### src/rtl/aipp_omega_pkg.sv
// rtl/aipp_omega_pkg.sv - shared FSM type, default constants and width helper for the dispatch scheduler
package aipp_omega_pkg;

  typedef enum logic [1:0] {
    IDLE  = 2'd0,
    OFFER = 2'd1,
    GUARD = 2'd2
  } sched_state_t;

  localparam int DEF_NUM_REQ      = 4;
  localparam int DEF_NUM_CLUSTERS = 16;
  localparam int DEF_CID_W        = 4;
  localparam int DEF_BUSY_CYCLES  = 8;
  localparam int DEF_GUARD_CYCLES = 2;
  localparam int DEF_CREDIT_MAX   = 15;
  localparam int DEF_WDOG_CYCLES  = 64;

  // bits needed to hold the values 0..n-1, never less than one
  function automatic int width_of(input int n);
    return (n <= 2) ? 1 : $clog2(n);
  endfunction

endpackage

### src/rtl/aipp_rr_picker.sv
// rtl/aipp_rr_picker.sv - combinational rotating-priority picker
// Searches eligible starting at ptr and wrapping; returns the winner one-hot and as an index.
module aipp_rr_picker
  import aipp_omega_pkg::*;
#(
  parameter int N  = DEF_NUM_REQ,
  parameter int IW = width_of(N)
) (
  input  logic [N-1:0]  eligible,
  input  logic [IW-1:0] ptr,
  output logic [N-1:0]  onehot,
  output logic [IW-1:0] index
);

  // walk from farthest to nearest so the closest eligible slot to ptr is written last
  always_comb begin
    onehot = '0;
    index  = '0;
    for (int k = N - 1; k >= 0; k--) begin
      if (eligible[(int'(ptr) + k) % N]) begin
        onehot                       = '0;
        onehot[(int'(ptr) + k) % N]  = 1'b1;
        index                        = IW'((int'(ptr) + k) % N);
      end
    end
  end

endmodule

### src/rtl/aipp_dispatch_scheduler.sv
// rtl/aipp_dispatch_scheduler.sv - token-credited round-robin dispatch scheduler with cluster busy windows
// Optional OFFER watchdog enabled by defining AIPP_DISPATCH_WATCHDOG_EN.
module aipp_dispatch_scheduler
  import aipp_omega_pkg::*;
#(
  parameter int NUM_REQ      = DEF_NUM_REQ,
  parameter int NUM_CLUSTERS = DEF_NUM_CLUSTERS,
  parameter int CID_W        = DEF_CID_W,
  parameter int BUSY_CYCLES  = DEF_BUSY_CYCLES,
  parameter int GUARD_CYCLES = DEF_GUARD_CYCLES,
  parameter int CREDIT_MAX   = DEF_CREDIT_MAX,
  parameter int WDOG_CYCLES  = DEF_WDOG_CYCLES,
  parameter int CREDIT_W     = width_of(CREDIT_MAX + 1)
) (
  input  logic                     clk,
  input  logic                     rst,
  input  logic [NUM_REQ-1:0]       req,
  input  logic [NUM_REQ*CID_W-1:0] req_cid,
  input  logic                     token_in,
  input  logic                     lock_stable,
  output logic                     disp_valid,
  output logic [CID_W-1:0]         disp_cid,
  input  logic                     disp_ready,
  output logic [NUM_REQ-1:0]       grant,
  output logic [NUM_CLUSTERS-1:0]  busy_mask,
  output logic [CREDIT_W-1:0]      credit,
  output logic                     err_lock_lost,
  output logic                     err_timeout
);

  localparam int IW = width_of(NUM_REQ);
  localparam int BW = width_of(BUSY_CYCLES + 1);
  localparam int GW = width_of(GUARD_CYCLES + 1);
  localparam logic [BW-1:0]       BUSY_LOAD  = BW'(BUSY_CYCLES);
  localparam logic [GW-1:0]       GUARD_LOAD = GW'((GUARD_CYCLES > 0) ? GUARD_CYCLES - 1 : 0);
  localparam logic [CREDIT_W-1:0] CREDIT_TOP = CREDIT_W'(CREDIT_MAX);
  localparam logic [IW-1:0]       LAST_REQ   = IW'(NUM_REQ - 1);

  sched_state_t         state_q, state_d;
  logic [IW-1:0]        rr_ptr_q, rr_ptr_d, win_q, win_d;
  logic [CID_W-1:0]     cid_q, cid_d, cid_pick;
  logic [CREDIT_W-1:0]  credit_q, credit_d;
  logic [GW-1:0]        guard_q, guard_d;
  logic [BW-1:0]        timer_q [NUM_CLUSTERS];
  logic [BW-1:0]        timer_d [NUM_CLUSTERS];
  logic [NUM_REQ-1:0]   eligible, pick_onehot;
  logic [IW-1:0]        pick_idx;
  logic                 hs, start, abort_lock, abort_wdog;

  always_comb begin
    for (int i = 0; i < NUM_REQ; i++) begin
      eligible[i] = req[i] & ~busy_mask[req_cid[i*CID_W +: CID_W]];
    end
  end

  aipp_rr_picker #(.N(NUM_REQ), .IW(IW)) u_picker (
    .eligible (eligible),
    .ptr      (rr_ptr_q),
    .onehot   (pick_onehot),
    .index    (pick_idx)
  );

  always_comb begin
    cid_pick = '0;
    for (int i = 0; i < NUM_REQ; i++) begin
      if (pick_onehot[i]) cid_pick = req_cid[i*CID_W +: CID_W];
    end
  end

  assign hs         = (state_q == OFFER) & disp_ready;
  assign start      = (state_q == IDLE) & lock_stable & (credit_q != '0) & (|eligible);
  assign abort_lock = (state_q == OFFER) & ~disp_ready & ~lock_stable;

`ifdef AIPP_DISPATCH_WATCHDOG_EN
  localparam int WW = width_of(WDOG_CYCLES);
  localparam logic [WW-1:0] WDOG_LAST = WW'(WDOG_CYCLES - 1);
  logic [WW-1:0] wdog_q, wdog_d;

  assign wdog_d     = (state_q == OFFER) ? wdog_q + WW'(1) : '0;
  assign abort_wdog = (state_q == OFFER) & ~disp_ready & (wdog_q == WDOG_LAST);

  always_ff @(posedge clk or posedge rst) begin
    if (rst) wdog_q <= '0;
    else     wdog_q <= wdog_d;
  end
`else
  logic unused_wdog;
  assign unused_wdog = (WDOG_CYCLES != 0);
  assign abort_wdog  = 1'b0;
`endif

  always_ff @(posedge clk or posedge rst) begin
    if (rst) state_q <= IDLE;
    else     state_q <= state_d;
  end

  always_comb begin
    state_d = state_q;
    unique case (state_q)
      IDLE:  if (start) state_d = OFFER;
      OFFER: begin
        if (hs)                            state_d = (GUARD_CYCLES == 0) ? IDLE : GUARD;
        else if (abort_lock || abort_wdog) state_d = IDLE;
      end
      GUARD: if (guard_q == '0) state_d = IDLE;
      default: state_d = IDLE;
    endcase
  end

  always_comb begin
    disp_valid    = (state_q == OFFER);
    disp_cid      = cid_q;
    grant         = hs ? (NUM_REQ'(1) << win_q) : '0;
    err_lock_lost = abort_lock;
    err_timeout   = abort_wdog & ~abort_lock;
    credit        = credit_q;
  end

  // a handshake and a token in the same cycle cancel, even at saturation
  always_comb begin
    win_d    = start ? pick_idx : win_q;
    cid_d    = start ? cid_pick : cid_q;
    rr_ptr_d = rr_ptr_q;
    if (hs) rr_ptr_d = (win_q == LAST_REQ) ? '0 : win_q + IW'(1);
    guard_d = guard_q;
    if (hs)                                        guard_d = GUARD_LOAD;
    else if ((state_q == GUARD) && (guard_q != '0)) guard_d = guard_q - GW'(1);
    credit_d = credit_q;
    if (token_in && !hs) begin
      if (credit_q != CREDIT_TOP) credit_d = credit_q + CREDIT_W'(1);
    end else if (hs && !token_in) begin
      if (credit_q != '0) credit_d = credit_q - CREDIT_W'(1);
    end
    for (int c = 0; c < NUM_CLUSTERS; c++) begin
      if (hs && (cid_q == CID_W'(c))) timer_d[c] = BUSY_LOAD;
      else if (timer_q[c] != '0)      timer_d[c] = timer_q[c] - BW'(1);
      else                            timer_d[c] = '0;
      busy_mask[c] = (timer_q[c] != '0);
    end
  end

  always_ff @(posedge clk or posedge rst) begin
    if (rst) begin
      rr_ptr_q <= '0;
      win_q    <= '0;
      cid_q    <= '0;
      credit_q <= '0;
      guard_q  <= '0;
      for (int c = 0; c < NUM_CLUSTERS; c++) timer_q[c] <= '0;
    end else begin
      rr_ptr_q <= rr_ptr_d;
      win_q    <= win_d;
      cid_q    <= cid_d;
      credit_q <= credit_d;
      guard_q  <= guard_d;
      for (int c = 0; c < NUM_CLUSTERS; c++) timer_q[c] <= timer_d[c];
    end
  end

endmodule

### config.mk
export PLATFORM = ihp-sg13g2
export DESIGN_NAME = aipp_dispatch_scheduler
export DESIGN_NICKNAME = d
export VERILOG_FILES = /design/src/rtl/aipp_omega_pkg.sv /design/src/rtl/aipp_rr_picker.sv /design/src/rtl/aipp_dispatch_scheduler.sv
export SDC_FILE = /design/constraint.sdc
export NUM_CORES = 1
export LEC_CHECK = 0
export BUFFER_PORTS_ARGS = -buffer_cell sg13g2_buf_2
export CORE_MARGIN = 24
export CORE_UTILIZATION = 25
export CTS_CLUSTER_DIAMETER = 120
export DETAILED_ROUTE_END_ITERATION = 16
export SLEW_MARGIN = 20
export SYNTH_ARGS = -nofsm -noshare
export SYNTH_HDL_FRONTEND = slang
export SYNTH_SLANG_ARGS = --single-unit
### constraint.sdc
create_clock -name clk -period 2 [get_ports clk]
set_clock_uncertainty 0.05 [all_clocks]
set_input_delay 0.4 -clock clk [delete_from_list [all_inputs] [get_ports clk]]
set_output_delay 0.4 -clock clk [all_outputs]
set_load 0.02 [all_outputs]
==> results <==
- The number of diodes is 0.
- The detailed-routed wire length on Metal4 is 734 um.
- The number of tapcells is 0.
- The number of global-route vias before repair is 4110.
- The total track usage is 0.0462.
- The first detailed-routing pass took 4 iterations.
- The worst hold path passes through 2 cells.
- CTS placed an instance of sg13g2_buf_8 at the clock tree root.
- In this run the critical register-to-register path is launched from timer_q[9].
- Counting every net in the synthesized netlist gives between 500 and 600.
- The max-fanout violation count is 1.
- The post-synthesis instance area is 8380 um^2.
- For this configuration, the core starts out at a cell density of 0.258.
- The worst register-to-register path ends at disp_cid[0].
- The timing-limited maximum frequency is 0.524 GHz.
- The total core area is approximately 32000 um^2.
- The final critical-path setup slack is 0.0915 ns.
- The final net count is 661.
- The first global-routing pass estimated ~28 mm of wire.
- The final cell count without fillers is 634.
- The top fanout value on the critical path is 8.
- The number of hold violations in the final report was 0.
- The worst pin sits at a relative slew slack of 0.855.
- The clock passes through at most 2 buffers.
- In this run the most critical hold path is launched from timer_q[31].
- Entering global routing, the biggest net connects 17 pins.
- The count of yosys warnings during synthesis is 1.
- The placed instance count is 592.
- The path with the worst hold slack has its endpoint at timer_q[31].
- The sequential cell area fraction in the yosys report is 0.468.
- The final reports fail on fanout limit.
- After detailed routing, the average wire length per cell comes to 29.5 um.
- The actual transition at the worst max-transition pin is 0.365 ns.
- Counting cells, the worst reg-to-reg path comes to 12.
- The clock period minus final worst setup slack is approximately 1.9 ns.
- The pre-CTS setup slack is 0.0408 ns.
- Synthesis handed over a netlist of 510 instances.
- The detailed router's first-iteration violation count is around 240.
- The largest voltage drop on the vdd net is 31.2 mV.
- The average instance area after synthesis is roughly 16 um^2.
- The max-capacitance violation count is 0.
- Detailed placement finished with a half-perimeter wire length of 14.5 mm.
- The count of pins over their slew limit came to 0.
- In the synthesized netlist the dominant register cell turns out to be sg13g2_dfrbpq_1.
- The number of nets with antenna violations after routing is 0.
- The final setup violation count is 0.
- The height of the die is 231 um.
- The total overflow left after global routing is 0.
- Using the TritonRoute via totals, the vias-per-cell ratio works out to 6.62.
- The die area is 53400 um^2.
- The die width is 231 um.
- The critical path arrival is 2.02 ns.
- Input and output buffers added on the ports amount to 54.
- The routed design uses 8.25 mm of Metal3 wire.
- The worst register-to-register path has a setup slack of 0.09 ns.
- The setup path with the least slack is of type reg -> reg.
- The number of antenna violations at the first check in global routing is 0.
- The data required time at the worst endpoint is 2.11 ns.
- After clock tree synthesis, the flow added hold-fix buffers numbering 0.
- The share of final-layout standard cells stronger than drive strength 1 is 0.181.
- The total wire length is 18.7 mm.
- In this run the count of I/O pins placed on the die edge is 56.
- Power spread over the standard cell area amounts to 786 nW/um^2.
- The CTS sink count is 80.
- The endpoint class of the critical path is a flop.
- At the end of routability-driven placement, the weighted congestion stood at 0.525.
- After detailed routing, the wire length on Metal2 is 9.75 mm.
- Clock-pin slew was measured on the worst setup and hold paths at ~0.03 ns.
- The via total after detailed routing is around 4200.
- The tightest min-delay check is of the reg -> reg type.
- The growth of design area from synthesis to finish is 18.7%.
- The residual DRC count is 0.
- The unique cell type count in the Yosys netlist is 38.
- The H-tree generated during clock tree synthesis spans 4 levels.
- The run finished, with violations left.
- The placement row count is 47.
- The clock latency of the later-clocked register in the worst-skew pair is 0.30 ns.
- The synthesized flop and latch total is 80.
- TritonCTS built the clock tree.
- For this design the static power due to leakage is ~1.5 uW.
- The kind of start point of the critical path is a flop.
- In the finished design, the share of the clock period the worst path needs comes to 0.954.
- The TritonCTS buffer count is 17.
- Counting the fill cells in the layout gives roughly 2200.
metrics by stage:
stage | power (uW) | util | area (um^2) | setup TNS, ns | hold slack, ns
finish | 7820 | 0.306 | 9940 | 0 | 0.235
detailed placement | 5950 | 0.275 | 8920 | 0 | 0.227
floorplan | 5130 | - | 8380 | 0 | 0.211
global route | 8260 | 0.306 | 9940 | -0.161 | 0.248
CTS | 7700 | 0.298 | 9670 | 0 | 0.234
global placement | 5910 | 0.275 | 8920 | 0 | 0.223
sequential cells by signal, indices dropped and copies added, names as in the netlist:
| signal | flops |
|---|---|
| credit | 4 |
| disp_cid | 4 |
| guard_q | 2 |
| rr_ptr_q | 2 |
| state_q | 2 |
| timer_q | 64 |
| win_q | 2 |
how the worst max path moves through the flow:
| stage | slack, ns | end | cells past startpoint | start |
|---|---|---|---|---|
| floorplan | 0.23 | disp_cid[0] | 11 | req_cid[13] |
| global placement | 0.08 | disp_cid[0] | 11 | req_cid[14] |
| detailed placement | 0.04 | disp_cid[3] | 12 | req_cid[4] |
| CTS | 0.07 | disp_cid[0] | 10 | timer_q[8] |
| global route | -0.04 | disp_cid[2] | 12 | timer_q[9] |
| finish | 0.09 | disp_cid[0] | 12 | timer_q[9] |
cells in the mapped netlist, types with 6 or more instances:
master	number	share of area
sg13g2_dfrbpq_1	80	0.47
sg13g2_o21ai_1	64	0.069
sg13g2_nor2_1	59	0.051
sg13g2_inv_1	31	0.020
sg13g2_a21oi_1	30	0.032
sg13g2_nand2_1	29	0.025
sg13g2_buf_1	18	0.016
sg13g2_xor2_1	17	0.029
sg13g2_nand3_1	16	0.017
sg13g2_a22oi_1	15	0.019
sg13g2_or3_1	15	0.023
sg13g2_nor3_1	14	0.015
sg13g2_a221oi_1	13	0.023
sg13g2_nor4_1	10	0.013
sg13g2_buf_8	9	0.025
sg13g2_mux2_1	9	0.019
sg13g2_nor2b_1	8	0.0087
sg13g2_or4_1	8	0.014
sg13g2_nand4_1	7	0.0091
sg13g2_nor4_2	7	0.018
sg13g2_a21o_1	6	0.0091
sg13g2_and2_1	6	0.0065
cell type report:
class                      count  area [um^2]  area share
clock buffer                  17          749      0.0754
timing repair buffer         140         1180       0.119
tie                            1         7.26    0.000730
multi-input combinational    361         3880       0.390
sequential                    80         3920       0.395
inverter                      35          201      0.0203
critical path, cell delays in order, from the launching register on:
cell	delay, ns
sg13g2_dfrbpq_1	0.20
sg13g2_or4_1	0.28
sg13g2_buf_1	0.12
sg13g2_nor2b_1	0.06
sg13g2_nor4_1	0.05
sg13g2_a221oi_1	0.18
sg13g2_nand3_1	0.17
sg13g2_buf_1	0.11
sg13g2_nand3_1	0.05
sg13g2_nand4_1	0.15
sg13g2_buf_4	0.15
sg13g2_a221oi_1	0.12
sg13g2_a22oi_1	0.08
placed cells by master (no fill, tap or decap), drive strengths merged, types with 6 or more instances in the layout:
cell type  instances
nor2b              8
nand3             16
a22oi             15
xor2              17
o21ai             64
buf              157
a21oi             31
a221oi            13
dfrbpq            80
a21o               6
and2               6
nand2             31
inv               35
nor3              14
or3               16
nand4              7
nor2              59
mux2              12
or4                8
nor4              17
cell families (layout without fill, tap and decap cells):
family	Yosys count	in the layout	synth area share
other cells	1	1	0.000866
buf+inv	68	192	0.0736
compound gates	129	129	0.155
xor+xnor	17	17	0.0295
flops	80	80	0.468
mux	16	16	0.0448
simple gates	199	199	0.229
timing repair:
item                                    CTS  global route
setup buffers                             0            25
endpoints found under the setup margin    0             5
resized for setup                         0            14
power by group:
| group | switching, uW | total [uW] | internal, uW |
|---|---|---|---|
| sequential | 432 | 3560 | 3130 |
| clock | 521 | 1720 | 1200 |
| combinational | 1430 | 2540 | 1110 |
| total | 2380 | 7820 | 5430 |
per-layer routing:
layer | vias to the layer above | track usage | part of all wire
Metal1 | 2127 | - | -
Metal2 | 1962 | 0.115 | 0.52
Metal3 | 105 | 0.0730 | 0.44
Metal4 | 0 | 0.00113 | 0.039
Metal5 | - | 0 | 0
Note: power is estimated with default switching activity, not from simulation.
